File: src/rtl/frame_burst_scheduler.sv
// Burst-level round-robin scheduler that shares the image-processing FIFO between two slave sources.
// Optional idle abort in XFER is compiled in with `define ARB_TIMEOUT_EN.
module frame_burst_scheduler #(
    parameter int DW        = 32,
    parameter int PVW       = 8,
    parameter int BURST_LEN = 16,
    parameter int TIMEOUT   = 64
) (
    input  logic           clk,
    input  logic           rst_n,
    input  logic [1:0]     slv0_mode,
    input  logic [DW-1:0]  slv0_data,
    input  logic           slv0_data_valid,
    input  logic [PVW-1:0] slv0_proc_val,
    output logic           slv0_ready,
    input  logic [1:0]     slv1_mode,
    input  logic [DW-1:0]  slv1_data,
    input  logic           slv1_data_valid,
    input  logic [PVW-1:0] slv1_proc_val,
    output logic           slv1_ready,
    input  logic           fifo_full,
    output logic           fifo_wr_en,
    output logic [DW-1:0]  fifo_wdata,
    output logic [1:0]     fifo_mode,
    output logic [PVW-1:0] fifo_proc_val,
    output logic           fifo_src,
    input  logic           mstr_cmplt,
    output logic           busy,
    output logic           timeout_err
);

    // One counter width serves both the beat count and the idle count.
    localparam int CNT_MAX = (BURST_LEN > TIMEOUT) ? BURST_LEN : TIMEOUT;
    localparam int CNT_W   = $clog2(CNT_MAX + 1);

    typedef enum logic [1:0] {IDLE, GRANT, XFER, WAIT_CMPLT} state_t;

    state_t           state;
    logic             owner;
    logic             prio;
    logic [CNT_W-1:0] beat_cnt;

    logic             req0, req1;
    logic             acc0, acc1, accept;
    logic             to_hit;

    logic             vld_p1;
    logic [DW-1:0]    data_p1;
    logic [PVW-1:0]   pv_p1;
    logic             src_p1;

    assign req0 = |slv0_mode;
    assign req1 = |slv1_mode;

    assign slv0_ready = (state == XFER) && !owner && !fifo_full;
    assign slv1_ready = (state == XFER) &&  owner && !fifo_full;

    assign acc0   = slv0_ready && slv0_data_valid;
    assign acc1   = slv1_ready && slv1_data_valid;
    assign accept = acc0 || acc1;

    assign busy          = (state != IDLE);
    assign fifo_wr_en    = vld_p1;
    assign fifo_wdata    = data_p1;
    assign fifo_proc_val = pv_p1;
    assign fifo_src      = src_p1;

`ifdef ARB_TIMEOUT_EN
    logic [CNT_W-1:0] idle_cnt;
    logic             to_err_p1;

    assign to_hit = (state == XFER) && !accept && !fifo_full
                    && (idle_cnt == CNT_W'(TIMEOUT - 1));
    assign timeout_err = to_err_p1;

    always_ff @(posedge clk) begin
        if (!rst_n) begin
            idle_cnt  <= '0;
            to_err_p1 <= 1'b0;
        end else begin
            to_err_p1 <= to_hit;
            if (state != XFER || accept || fifo_full || to_hit)
                idle_cnt <= '0;
            else
                idle_cnt <= idle_cnt + 1'b1;
        end
    end
`else
    assign to_hit      = 1'b0;
    assign timeout_err = 1'b0;
`endif

    always_ff @(posedge clk) begin
        if (!rst_n) begin
            state     <= IDLE;
            owner     <= 1'b0;
            prio      <= 1'b0;
            beat_cnt  <= '0;
            fifo_mode <= 2'b00;
            vld_p1    <= 1'b0;
            data_p1   <= '0;
            pv_p1     <= '0;
            src_p1    <= 1'b0;
        end else begin
            // accept -> p1: one-cycle registered write toward the FIFO
            vld_p1 <= accept;
            if (accept) begin
                data_p1 <= acc1 ? slv1_data : slv0_data;
                pv_p1   <= acc1 ? slv1_proc_val : slv0_proc_val;
                src_p1  <= owner;
            end

            case (state)
                IDLE: begin
                    if (req0 || req1) begin
                        owner <= (req0 && req1) ? prio : req1;
                        state <= GRANT;
                    end
                end
                GRANT: begin
                    fifo_mode <= owner ? slv1_mode : slv0_mode;
                    beat_cnt  <= '0;
                    state     <= XFER;
                end
                XFER: begin
                    if (to_hit) begin
                        prio  <= ~owner;
                        state <= IDLE;
                    end else if (accept) begin
                        beat_cnt <= beat_cnt + 1'b1;
                        if (beat_cnt == CNT_W'(BURST_LEN - 1))
                            state <= WAIT_CMPLT;
                    end
                end
                WAIT_CMPLT: begin
                    if (mstr_cmplt) begin
                        prio  <= ~owner;
                        state <= IDLE;
                    end
                end
                default: state <= IDLE;
            endcase
        end
    end

endmodule

File: config.mk
export PLATFORM = asap7
export DESIGN_NAME = frame_burst_scheduler
export DESIGN_NICKNAME = d
export VERILOG_FILES = /design/src/rtl/frame_burst_scheduler.sv
export SDC_FILE = /design/constraint.sdc
export NUM_CORES = 1
export LEC_CHECK = 0
export BUFFER_PORTS_ARGS = -buffer_cell BUFx4_ASAP7_75t_R
export CAP_MARGIN = 20
export CORE_MARGIN = 1
export CORE_UTILIZATION = 50
export CORNER = TC
export DETAILED_ROUTE_END_ITERATION = 7
export PLACE_DENSITY = 0.82
export SLEW_MARGIN = 25
export SYNTH_ARGS = -nofsm -noshare
export SYNTH_HDL_FRONTEND = slang
export SYNTH_SLANG_ARGS = --single-unit
File: constraint.sdc
# times in ps, capacitances in fF
create_clock -name clk -period 305 [get_ports clk]
set_input_delay 61 -clock clk [delete_from_list [all_inputs] [get_ports clk]]
set_output_delay 61 -clock clk [all_outputs]
set_load 5 [all_outputs]
After elaboration in Yosys (flattened, before gate mapping)
Index checks and enable logic that the tools add are counted.
- add/subtract/negate cells: 1
- eq/ne operators: 8
- mux-type cells: 11
- bitwise gates (word level): 1
- reductions and logical operators: 20
- operators by type and width (cell ; count):
    $mux W32 ; 1
    $pmux W7 S2 ; 1
    $mux W2 ; 5
    $mux W8 ; 1
    $pmux W2 S4 ; 1
    $add A7 B1 Y7 const B ; 1
    $eq A7 B4 Y1 const B ; 1
    $logic_and A1 B1 Y1 ; 7
    $mux W7 ; 1
    $ne A2 B2 Y1 const B ; 3
    $reduce_and A2 Y1 ; 3
    $eq A2 B2 Y1 const B ; 2
    $reduce_and A4 Y1 ; 1
    $reduce_bool A2 Y1 ; 2
    $reduce_or A2 Y1 ; 2
    $eq A2 B1 Y1 const B ; 1
    $logic_not A1 Y1 ; 2
    $logic_not A2 Y1 ; 1
    $logic_or A1 B1 Y1 ; 2
    $ne A2 B1 Y1 const B ; 1
    $mux W1 ; 1
    $not A1 Y1 ; 1
- output and inout bits: 48
- input port bits: 90
- register bits: 55

Depth between registers and ports, before layout
Gate-level depths: netlist (run 1).
- word-level depth: 7
- depth in mapped cells: 7
- gate-level depth less buffers: 5

Least setup slack after synthesis (run 1)
OpenSTA, ideal clock, no wires.
- kind: register to register
- start: register state[0]
- end: register pv_p1[0], in the netlist fifo_proc_val[0]
- clock period less this slack: 261.0 ps
- slack: 44.0 ps
- arrival time: 255.3 ps
- cell stages (with the launch flop): 8
- setup time: 5.7 ps
- buffers on the path: 2
- path through: DFFHQNx1 -> INVx4 -> OR3x1 -> BUFx6f -> OR3x2 -> BUFx6f -> AO21x1 -> OA21x2
- longest elaborated chain between the ends: 5
- ends and longest elaborated chain (element ; RTL line ; source):
    start, declared ; 38 ; state_t state;
    start signal, assigned ; 95 ; state <= IDLE;
    start signal, assigned ; 117 ; state <= GRANT;
    start signal, assigned ; 123 ; state <= XFER;
    $eq A2 B2 Y1 * ; 55, 56 ;
    $logic_and A1 B1 Y1, on equally long branches (2 in a row) ; 56, 55 ;
    $logic_and A1 B1 Y1, on equally long branches ; 59, 58 ;
    $mux W8 / $logic_or A1 B1 Y1 (equally long branches) ; 109, 60 ;
    end signal, assigned ; 109 ; pv_p1 <= acc1 ? slv1_proc_val : slv0_proc_val;
    end, declared ; 49 ; logic [PVW-1:0] pv_p1;
Mark *: on every way between the ends. The rest lies on a longest branch, timed or not.
A chain may end at the register's enable or synchronous reset.

Worst setup path in the final report (run 1)
- start: register owner
- end: output port slv0_ready
- longest elaborated chain between the ends: 3
- ends and longest elaborated chain (element ; RTL line ; source):
    start, declared ; 39 ; logic owner;
    start signal, assigned ; 116 ; owner <= (req0 && req1) ? prio : req1;
    $logic_not A1 Y1 ; 55 ; assign slv0_ready = (state == XFER) && !owner && !fifo_full;
    $logic_and A1 B1 Y1 (2 in a row) ; 55 ;
    end, declared ; 15 ; output logic slv0_ready,
No other way between the ends.

==> results of run 1 <==
cell usage after synthesis, drive strengths merged:
master | n | area [um^2]
AND2 | 46 | 4.02
TIELO | 1 | 0.0437
OAI21 | 2 | 0.233
OR5 | 2 | 0.233
AND5 | 3 | 0.350
AND3 | 2 | 0.175
OA211 | 6 | 0.700
OR2 | 1 | 0.117
AND4 | 3 | 0.306
OA21 | 92 | 9.39
DFFHQN | 55 | 16.0
OR4 | 2 | 0.204
BUF | 26 | 2.29
NAND2 | 7 | 0.612
OR3 | 5 | 0.452
INV | 56 | 2.49
NOR2 | 4 | 0.408
AO21 | 47 | 4.11
final timing paths:
check | startpoint | slack (ps) | end
worst max-delay path | owner | 13 | slv0_ready
worst min-delay path | slv0_data[21] | 42 | fifo_wdata[21]
worst max register to register | state[0] | 19 | fifo_wdata[31]
worst min register to register | fifo_src | 66 | fifo_src
logic make-up after synthesis:
logic type / synth area share
compound gates: 0.342
buf+inv: 0.113
flops: 0.380
other cells: 0.00104
simple gates: 0.163
state kept, by name, indices dropped and copies added, names as in the netlist:
register,flops
state,2
fifo_wr_en,1
prio,1
owner,1
beat_cnt,7
fifo_src,1
fifo_wdata,32
fifo_proc_val,8
fifo_mode,2
area by class of cell:
cell class | count | area share
inverter | 56 | 0.0430
clock buffer | 8 | 0.0169
tap | 66 | 0.0332
tie | 1 | 0.000755
timing repair buffer | 148 | 0.261
sequential | 55 | 0.277
multi-input combinational | 222 | 0.368
placed cells by master, fill, tap and decap left out:
cell / n
AND4x1: 3
OAI21x1: 2
BUFx4f: 1
AO21x1: 47
DFFHQNx2: 2
INVx4: 1
OR3x2: 2
BUFx4: 135
OR3x1: 3
OR4x1: 2
NOR2x1: 3
NOR2x2: 1
AND3x1: 2
OR5x1: 2
BUFx10: 3
INVx1: 55
OA211x2: 6
OR2x4: 1
BUFx6f: 3
NAND2x1: 7
AND2x2: 46
OA21x2: 92
AND5x1: 3
DFFHQNx1: 53
BUFx2: 5
TIELOx1: 1
BUFx3: 9
through the flow:
| stage | setup slack (ps) | area, um^2 |
|---|---|---|
| 6_report | 13.0 | 58.0 |
| 5_1_grt | 1.50 | 58.0 |
| 4_1_cts | 2.00 | 58.0 |
| 3_5_place_dp | 33.5 | 56.7 |
| 3_3_place_gp | 35.6 | 56.7 |
| 2_1_floorplan | 44.0 | 42.2 |
routing by layer:
layer,track usage,vias up,part of all wire
M2,0.189,1803,0.35
M6,0,0,0
M5,0.0469,0,0.089
M3,0.195,206,0.48
M1,-,1438,-
M7,0,-,0
M4,0.0302,96,0.089
timing repair:
action | in CTS | in global routing
pin swaps | 1 | 0
gates resized for setup | 3 | 1
setup buffers | 3 | 0
setup endpoints to repair | 2 | 2
power by group through the flow:
stage,Combinational [W],Clock [W],Sequential [W]
6_report,0.000130,0.000123,0.000232
2_1_floorplan,0.0000772,0,0.000242
3_5_place_dp,0.000128,0,0.000243
4_1_cts,0.000131,0.000125,0.000232
3_3_place_gp,0.000127,0,0.000243
5_1_grt,0.000135,0.000130,0.000233
worst min-delay path: cells and delay by family:
family	cells	cell delay, ps
compound gates	2	42
buf+inv	1	22
==> implementation parameters, run 1 <==
Parameter                              Value

Logic synthesis
  Distinct cell type count of the synthesized netlist    23
  Warning count from the yosys run    1
  Gate count after technology mapping    360
  Netlist area before placement    42.2 um^2
  Sequential element share of the synthesized area    0.380
  Number of nets produced by synthesis    450
  Avg Inst Size Synth    0.117 um^2
  Register bit count reported by yosys    55

Placement
  Weighted congestion reported at the end of routability-driven placement    0.534
  Number of placed instances with taps included    546
  Estimated wirelength of the detail-placed design    754 um
  Port Buf Inserts    136

Drt
  First DRT Iteration DRCs    65
  Detail Route Antenna Nets    0
  Total length of routed M4 wires    87 um
  Routed length on M3    466 um
  Average routed wire per standard cell    1.76 um
  Total routed wire length on the M2 layer    338 um
  Detailed-routing iteration count for the pre-antenna-repair pass    3
  Wire length reported by the detailed router    979 um
  Residual DRC    0
  Detailed-route via count    3543
  Detailed-route vias per instance    6.37

Floorplanning
  Effective utilization at floorplan    0.519
  Die Outline Area    125 um^2
  Core Rows    33
  Total core area    81.3 um^2
  Height of the die    11.2 um
  Die W    11.2 um
  Number of top-level pins    138

STA
  Max-slew headroom    0.649
  Final period util    0.957
  Max Transition Viols Final    0
  Total negative slack for setup checks    0 ps
  Final hold violations    0
  Worst-case clock skew    6.10 ps
  Actual transition at the worst max-transition pin    112 ps
  Min cycle time layout    292 ps
  Final setup fails    0
  Worst-case hold slack    42.2 ps
  Highest achievable clock rate    3420 MHz
  Setup repair after global routing missed its margin    false

Global routing
  GRT overflow    0
  Total routing usage reported by global routing    0.0946
  Maximum number of pins on one net before global-route repair    56
  First-pass GRT wire length    1540 um
  Number of global-route vias before repair    3564

Worst setup path
  Worst Setup End Kind    output pin
  Critical Path Start Type    register
  Highest-delay cell along the critical path    DFFHQNx2
  Peak per-stage delay on the critical path    85 ps
  Total stage count of the critical path    4
  Crit path buffers/inverters    3
  Required time worst endpoint    244 ps
  CP Class    reg2out
  Crit path cell chain    INVx1 -> BUFx3 -> NOR2x1 -> BUFx4
  Cell type group with the largest total delay on the critical path    flip-flops
  Crit path arrival time    231 ps
  Biggest fanout along the worst timing path    8
  Register-to-Register Path Depth    7

Clock network
  H-tree level count    2
  Number of buffers added by the clock tree synthesis step    5
  Worst-Skew Late Latency    58 ps
  Clock Pin Slew Worst Setup and Hold Paths    48 ps
  CTS Root Buffer Type    BUFx2
  Clk buf depth    2
  # hold bufs at CTS    0
  Number of sinks handled by clock tree synthesis    55
  TritonCTS clock tree    built

Pwr
  Combinational Power Share    0.269
  Sw Pwr    0.000125 W
  Sequential cell fraction of total power    0.479
  Total design power    0.000486 W
  Peak ir drop on the vdd network    2.80 mV
  Clock power frac    0.253
  Leakage power    66.6 nW
  Share of total power consumed by net switching    0.257
  Ratio of total power to cell area    8380 mW/mm^2
  Internal Dissipation    0.000361 W

Layout
  Share of post-route cells with drive strength above 1    0.627
  Number of nets in the layout    579
  Utilization after layout    0.713
  Filler Cells Inserted    453
  Antenna diode instance count    0
  Footprint of the multi-input gates    21.3 um^2
  Post-route non-filler standard cell count    556
  Layout Area Growth over Synthesis    37.4%
  Area of all sequential standard cells    16.1 um^2

Min path
  Hold-critical path depth    3
  Class of the tightest hold or removal check    in2reg

Outcome
  Outcome    completed

Flow run
  Maximum capacitance violations    0
Note: power is estimated with default switching activity, not from simulation.
==> inputs of run 2 (changes only) <==
--- a/config.mk
+++ b/config.mk
@@ -7,11 +7,13 @@
 export LEC_CHECK = 0
 export BUFFER_PORTS_ARGS = -buffer_cell BUFx4_ASAP7_75t_R
 export CAP_MARGIN = 20
+export CELL_PAD_IN_SITES_DETAIL_PLACEMENT = 1
+export CELL_PAD_IN_SITES_GLOBAL_PLACEMENT = 1
 export CORE_MARGIN = 1
-export CORE_UTILIZATION = 50
+export CORE_UTILIZATION = 37
 export CORNER = TC
 export DETAILED_ROUTE_END_ITERATION = 7
-export PLACE_DENSITY = 0.82
+export PLACE_DENSITY_LB_ADDON = 0.1
 export SLEW_MARGIN = 25
 export SYNTH_ARGS = -nofsm -noshare
 export SYNTH_HDL_FRONTEND = slang
==> implementation parameters, run 2 (same netlist as run 1, synthesis figures left out) <==
Parameter                              Value

Pwr
  Leakage power    66.1 nW (-0.67%)
  Ratio of total power to cell area    8170 mW/mm^2 (-2.4%)
  Peak ir drop on the vdd network    3.24 mV (+16%)

Floorplanning
  Total core area    112 um^2 (+38%)
  Number of top-level pins    138 (unchanged)
  Core Rows    39 (+18%)
  Die Outline Area    161 um^2 (+28%)
  Die W    12.7 um (+13%)
  Height of the die    12.7 um (+13%)
  Effective utilization at floorplan    0.377 (-0.142)

Worst setup path
  Highest-delay cell along the critical path    DFFHQNx1
  Worst R2R Setup Slack    14 ps (-5 ps)
  Biggest fanout along the worst timing path    22 (+14)
  Crit path buffers/inverters    3 (unchanged)
  Launch point of the worst reg-to-reg path    state[0]
  Register-to-Register Path Depth    7 (unchanged)
  Critical Path Start Type    register
  Crit path arrival time    349 ps (+118 ps)
  CP Class    reg2reg
  Cell type group with the largest total delay on the critical path    simple AND/OR/NAND/NOR gates
  Crit path cell chain    INVx4 -> OR3x2 -> BUFx3 -> OR3x2 -> BUFx3 -> AO21x1 -> OA21x2
  Required time worst endpoint    363 ps (+119 ps)
  Peak per-stage delay on the critical path    69 ps (-17 ps)
  Worst Setup End Kind    register
  Capture instance of the worst register-to-register path    fifo_wdata[27]

Flow run
  Maximum capacitance violations    0 (unchanged)

Placement
  Weighted congestion reported at the end of routability-driven placement    0.499 (-6.5%)
  Port Buf Inserts    136 (unchanged)
  Number of placed instances with taps included    558 (+2.2%)
  Estimated wirelength of the detail-placed design    821 um (+8.8%)

Global routing
  Maximum number of pins on one net before global-route repair    56 (unchanged)
  First-pass GRT wire length    1760 um (+14%)
  Total routing usage reported by global routing    0.0836 (-0.0110)
  Number of global-route vias before repair    3707 (+4.0%)
  GRT overflow    0 (unchanged)

Drt
  Detail Route Antenna Nets    0 (unchanged)
  Residual DRC    0 (unchanged)
  First DRT Iteration DRCs    61 (-6.2%)
  Wire length reported by the detailed router    1080 um (+11%)
  Detailed-routing iteration count for the pre-antenna-repair pass    3 (unchanged)
  Detailed-route via count    3617 (+2.1%)
  Average routed wire per standard cell    1.91 um (+8.5%)
  Detailed-route vias per instance    6.38 (+0.11%)

STA
  Actual transition at the worst max-transition pin    109 ps (-2.97 ps)
  Highest achievable clock rate    3440 MHz (+0.32%)
  Setup repair after global routing missed its margin    false
  Min cycle time layout    291 ps (-0.917 ps)
  Max-slew headroom    0.658 (+0.00927)
  Max Transition Viols Final    0 (unchanged)
  Final period util    0.954 (-0.00301)
  Final setup fails    0 (unchanged)
  Worst-case clock skew    3.69 ps (-2.41 ps)
  Total negative slack for setup checks    0 ps (unchanged)
  Final hold violations    0 (unchanged)

Clock network
  TritonCTS clock tree    built
  Number of buffers added by the clock tree synthesis step    5 (unchanged)
  Clk buf depth    2 (unchanged)
  Number of sinks handled by clock tree synthesis    55 (unchanged)
  Clock Pin Slew Worst Setup and Hold Paths    30 ps (-18 ps)
  H-tree level count    2 (unchanged)
  Worst-Skew Late Latency    59 ps (about the same)
  # hold bufs at CTS    0 (unchanged)
  CTS Root Buffer Type    BUFx4

Layout
  Utilization after layout    0.518 (-0.194)
  Antenna diode instance count    0 (unchanged)
  Largest register FFs    32 (unchanged)
  Layout Area Growth over Synthesis    37.7%
  Share of post-route cells with drive strength above 1    0.622 (-0.00485)
  Footprint of the multi-input gates    21.3 um^2 (unchanged)
  Most frequent standard cell in the layout excluding fill and tap cells    BUFx4
  Area of all sequential standard cells    16.0 um^2 (-0.18%)
  Filler Cells Inserted    837 (+85%)
  Post-route non-filler standard cell count    567 (+2.0%)
  Number of nets in the layout    578 (-0.17%)
  Commonest cells after routing, fill and taps aside    BUFx4 (139), OA21x2 (92), INVx1 (55), DFFHQNx1 (55), AO21x1 (47)

Min path
  Class of the tightest hold or removal check    in2reg
  Hold-critical path depth    3 (unchanged)
  Hold path start    slv0_proc_val[4]
  Hold worst-path end    fifo_proc_val[4]

Outcome
  Outcome    completed
run 2: cell types whose count changed in the layout (fill, tap and decap cells not counted), moves of 2 or more:
| cell | previous run | this run |
|---|---|---|
| BUFx10 | 3 | 0 |
| BUFx2 | 5 | 1 |
| BUFx4 | 135 | 139 |
| BUFx4f | 1 | 3 |
| DFFHQNx1 | 53 | 55 |
| DFFHQNx2 | 2 | 0 |
run 2: layer usage:
layer,global-route usage,vias up,routed length [um]
M7,0,-,0
M6,0,0,0
M5,0.0352,2,71
M4,0.0260,94,73
M3,0.168,188,507
M2,0.179,1897,430
M1,-,1436,-
run 2: final cells by class:
type                       count  area share
inverter                      56      0.0429
tap                           78      0.0392
tie                            1    0.000753
multi-input combinational    222       0.367
sequential                    55       0.276
clock buffer                   8      0.0141
timing repair buffer         147       0.260
run 2: how the worst max path moves through the flow:
| stage | from | end | depth (start not counted) |
|---|---|---|---|
| after CTS | state[0] | slv1_ready | 5 |
| final | state[0] | fifo_wdata[27] | 7 |
| after global placement | fifo_full | beat_cnt[3] | 6 |
| after detailed placement | fifo_full | beat_cnt[3] | 6 |
| after floorplan | state[0] | fifo_proc_val[0] | 7 |
| after global routing | state[0] | fifo_wdata[27] | 7 |
run 2: through the flow:
step / power [W] / cell area, um^2 / setup slack, ps / hold slack [ps]
2_1_floorplan: 0.000319 / 42.2 / 44.0 / 65.0
3_3_place_gp: 0.000372 / 57.1 / 24.5 / 66.9
3_5_place_dp: 0.000372 / 57.1 / 20.5 / 67.9
4_1_cts: 0.000478 / 58.1 / 0.384 / 45.1
5_1_grt: 0.000490 / 58.1 / 6.68 / 42.1
6_report: 0.000475 / 58.1 / 13.9 / 46.1
run 2: tightest hold or removal path, delay by kind of cell:
kind                   cells  cell delay, ps
AOI/OAI and AO/OA          2              42
buffers and inverters      1              22
run 2: report_power, final:
| part | leakage [nW] | internal [W] | switching [W] |
|---|---|---|---|
| Combinational | 53.1 | 0.0000743 | 0.0000559 |
| Sequential | 12.1 | 0.000228 | 0.00000438 |
| Clock | 0.938 | 0.0000451 | 0.0000666 |
run 2: repair_timing:
action / 4_1_cts / 5_1_grt
pin swaps: 1 / 0
setup buffers: 1 / 1
resized for setup: 4 / 0
setup endpoints to repair: 2 / 2
==> inputs of run 3 (changes only) <==
--- a/config.mk
+++ b/config.mk
@@ -9,6 +9,7 @@
 export CAP_MARGIN = 20
 export CELL_PAD_IN_SITES_DETAIL_PLACEMENT = 1
 export CELL_PAD_IN_SITES_GLOBAL_PLACEMENT = 1
+export CORE_ASPECT_RATIO = 0.6
 export CORE_MARGIN = 1
 export CORE_UTILIZATION = 37
 export CORNER = TC
==> implementation parameters, run 3 (same netlist as run 1, synthesis figures left out) <==
Parameter                              Value

Global routing
  Number of global-route vias before repair    3595 (-3.0%)
  Total routing usage reported by global routing    0.0824 (-0.00125)
  GRT M3 Usage    0.152 (-0.0169)
  GRT busiest layer    M2
  GRT overflow    0 (unchanged)
  First-pass GRT wire length    1720 um (-2.4%)
  M4 demand-to-capacity share in global routing    0.0354 (+0.00941)
  Maximum number of pins on one net before global-route repair    56 (unchanged)
  Global routing M2 resource utilization    0.187 (+0.00809)

Drt
  Detail Route Antenna Nets    0 (unchanged)
  Residual DRC    0 (unchanged)
  Detailed-route vias per instance    6.46 (+1.2%)
  Average routed wire per standard cell    1.97 um (+3.4%)
  Detailed-route via count    3557 (-1.7%)
  Detailed-routing iteration count for the pre-antenna-repair pass    2 (-1)
  Wire length reported by the detailed router    1090 um (+0.46%)
  First DRT Iteration DRCs    73 (+20%)

STA
  Worst-case clock skew    3.72 ps (+0.0282 ps)
  Final hold violations    0 (unchanged)
  Actual transition at the worst max-transition pin    113 ps (+4.07 ps)
  Highest achievable clock rate    3380 MHz (-1.6%)
  Setup slack after layout    9.09 ps (-4.80 ps)
  Total negative slack for setup checks    0 ps (unchanged)
  Min cycle time layout    296 ps (+4.80 ps)
  Max Transition Viols Final    0 (unchanged)
  Final setup fails    0 (unchanged)
  Final period util    0.970 (+0.0157)
  Max-slew headroom    0.645 (-0.0127)
  Setup repair after global routing missed its margin    true

Worst setup path
  Cell type group with the largest total delay on the critical path    flip-flops
  Crit path cell chain    INVx4 -> OR3x2 -> BUFx3 -> NOR2x1 -> BUFx6f
  Capture instance of the worst register-to-register path    fifo_wdata[6]
  Launch point of the worst reg-to-reg path    state[0]
  Peak per-stage delay on the critical path    68 ps (about the same)
  CP Class    reg2out
  Crit path arrival time    235 ps (-114 ps)
  Biggest fanout along the worst timing path    3 (-86%)
  Worst R2R Setup Slack    26 ps (+12 ps)
  Worst Setup End Kind    output pin
  Highest-delay cell along the critical path    DFFHQNx1
  Crit path buffers/inverters    3 (unchanged)
  Critical Path Start Type    register
  Register-to-Register Path Depth    7 (unchanged)
  Required time worst endpoint    244 ps (-119 ps)

Placement
  Worst slack at placement    27.8 ps (+7.31 ps)
  Port Buf Inserts    136 (unchanged)
  Weighted congestion reported at the end of routability-driven placement    0.522 (+4.5%)
  Estimated wirelength of the detail-placed design    810 um (-1.3%)

Layout
  Most frequent standard cell in the layout excluding fill and tap cells    BUFx4
  Number of nets in the layout    580 (+0.35%)
  Largest register FFs    32 (unchanged)
  Antenna diode instance count    0 (unchanged)
  Commonest cells after routing, fill and taps aside    BUFx4 (139), OA21x2 (92), INVx1 (55), DFFHQNx1 (55), AO21x1 (47)
  Layout Area Growth over Synthesis    37.1%
  Filler Cells Inserted    820 (-2.0%)
  Footprint of the multi-input gates    21.3 um^2 (unchanged)
  Area of all sequential standard cells    16.0 um^2 (unchanged)
  Share of post-route cells with drive strength above 1    0.623 (+0.00154)

Clock network
  Clock Pin Slew Worst Setup and Hold Paths    30 ps (about the same)
  Worst-Skew Late Latency    59 ps (about the same)
  Number of sinks handled by clock tree synthesis    55 (unchanged)
  H-tree level count    2 (unchanged)
  Number of buffers added by the clock tree synthesis step    5 (unchanged)
  TritonCTS clock tree    built
  CTS Root Buffer Type    BUFx4
  Clk buf depth    2 (unchanged)

Floorplanning
  Height of the die    10.3 um (-19%)
  Die Outline Area    162 um^2 (+0.87%)
  Core Rows    30 (-23%)
  Total core area    111 um^2 (-0.82%)
  Effective utilization at floorplan    0.380 (+0.00311)
  Number of top-level pins    138 (unchanged)
  Die W    15.8 um (+25%)

Min path
  Class of the tightest hold or removal check    in2reg
  Hold path start    slv0_proc_val[4]
  Hold worst-path end    fifo_proc_val[4]
  Hold-critical path depth    3 (unchanged)

Pwr
  Clock power frac    0.236 (about the same)
  Ratio of total power to cell area    8240 mW/mm^2 (+0.84%)
  Peak ir drop on the vdd network    2.40 mV (-26%)
  Internal Dissipation    0.000349 W (+0.32%)
  Combinational Power Share    0.277 (+0.003)
  Leakage power    66.9 nW (+1.1%)
  Sw Pwr    0.000128 W (+0.72%)
  Total design power    0.000477 W (+0.43%)
  Sequential cell fraction of total power    0.488 (-0.002)
  Share of total power consumed by net switching    0.268 (+0.000772)

Flow run
  Maximum capacitance violations    0 (unchanged)

Outcome
  Outcome    completed
-- run 3: changes by cell type in the layout (fill, tap and decap cells not counted) --
cell	before	now
BUFx6f	4	6
-- run 3: worst min-delay path, stage by stage --
cell,delay (ps)
BUFx4,22
AO21x1,20
OA21x2,22
-- run 3: how the worst max path moves through the flow --
stage,start,cells after the start,endpoint,slack [ps]
floorplan,state[0],7,fifo_proc_val[0],44
global placement,fifo_full,6,fifo_proc_val[6],25
detailed placement,fifo_full,6,fifo_wdata[10],28
CTS,state[0],5,slv0_ready,0.06
global route,state[0],5,slv0_ready,-0.3
finish,state[0],5,slv0_ready,9
-- run 3: power groups by stage --
stage | clock network [W] | logic, W | registers [W]
2_1_floorplan | 0 | 0.0000772 | 0.000242
6_report | 0.000112 | 0.000132 | 0.000233
4_1_cts | 0.000115 | 0.000132 | 0.000233
3_3_place_gp | 0 | 0.000130 | 0.000242
5_1_grt | 0.000121 | 0.000137 | 0.000233
3_5_place_dp | 0 | 0.000131 | 0.000242
-- run 3: area by class of cell --
class	instances	share of cell area
Inverter	56	0.0431
Timing Repair Buffer	149	0.266
Multi-Input combinational cell	222	0.369
Clock buffer	8	0.0141
Tie cell	1	0.000756
Sequential cell	55	0.277
Tap cell	60	0.0302
-- run 3: per-stage QoR --
| step | area, um^2 | cells | utilization | hold slack (ps) |
|---|---|---|---|---|
| after CTS | 57.7 | 550 | 0.519 | 45.1 |
| after global routing | 57.8 | 551 | 0.521 | 43.0 |
| after floorplan | 42.2 | 360 | - | 65.0 |
| after global placement | 56.8 | 541 | 0.511 | 66.8 |
| after detailed placement | 56.8 | 541 | 0.511 | 68.0 |
| final | 57.8 | 551 | 0.521 | 46.8 |
-- run 3: repair_timing --
action | CTS | global route
setup buffers | 1 | 1
pin swaps | 1 | 0
setup endpoints to repair | 2 | 2
hold buffers | 0 | 0
gates resized for setup | 1 | 3
-- run 3: per-layer routing --
layer  share of wire  vias to the layer above  wire length, um
M1                 -                     1440                -
M2              0.42                     1837              460
M3              0.42                      191              462
M4             0.093                       89              101
M5             0.058                        0               63
M6                 0                        0                0
M7                 0                        -                0
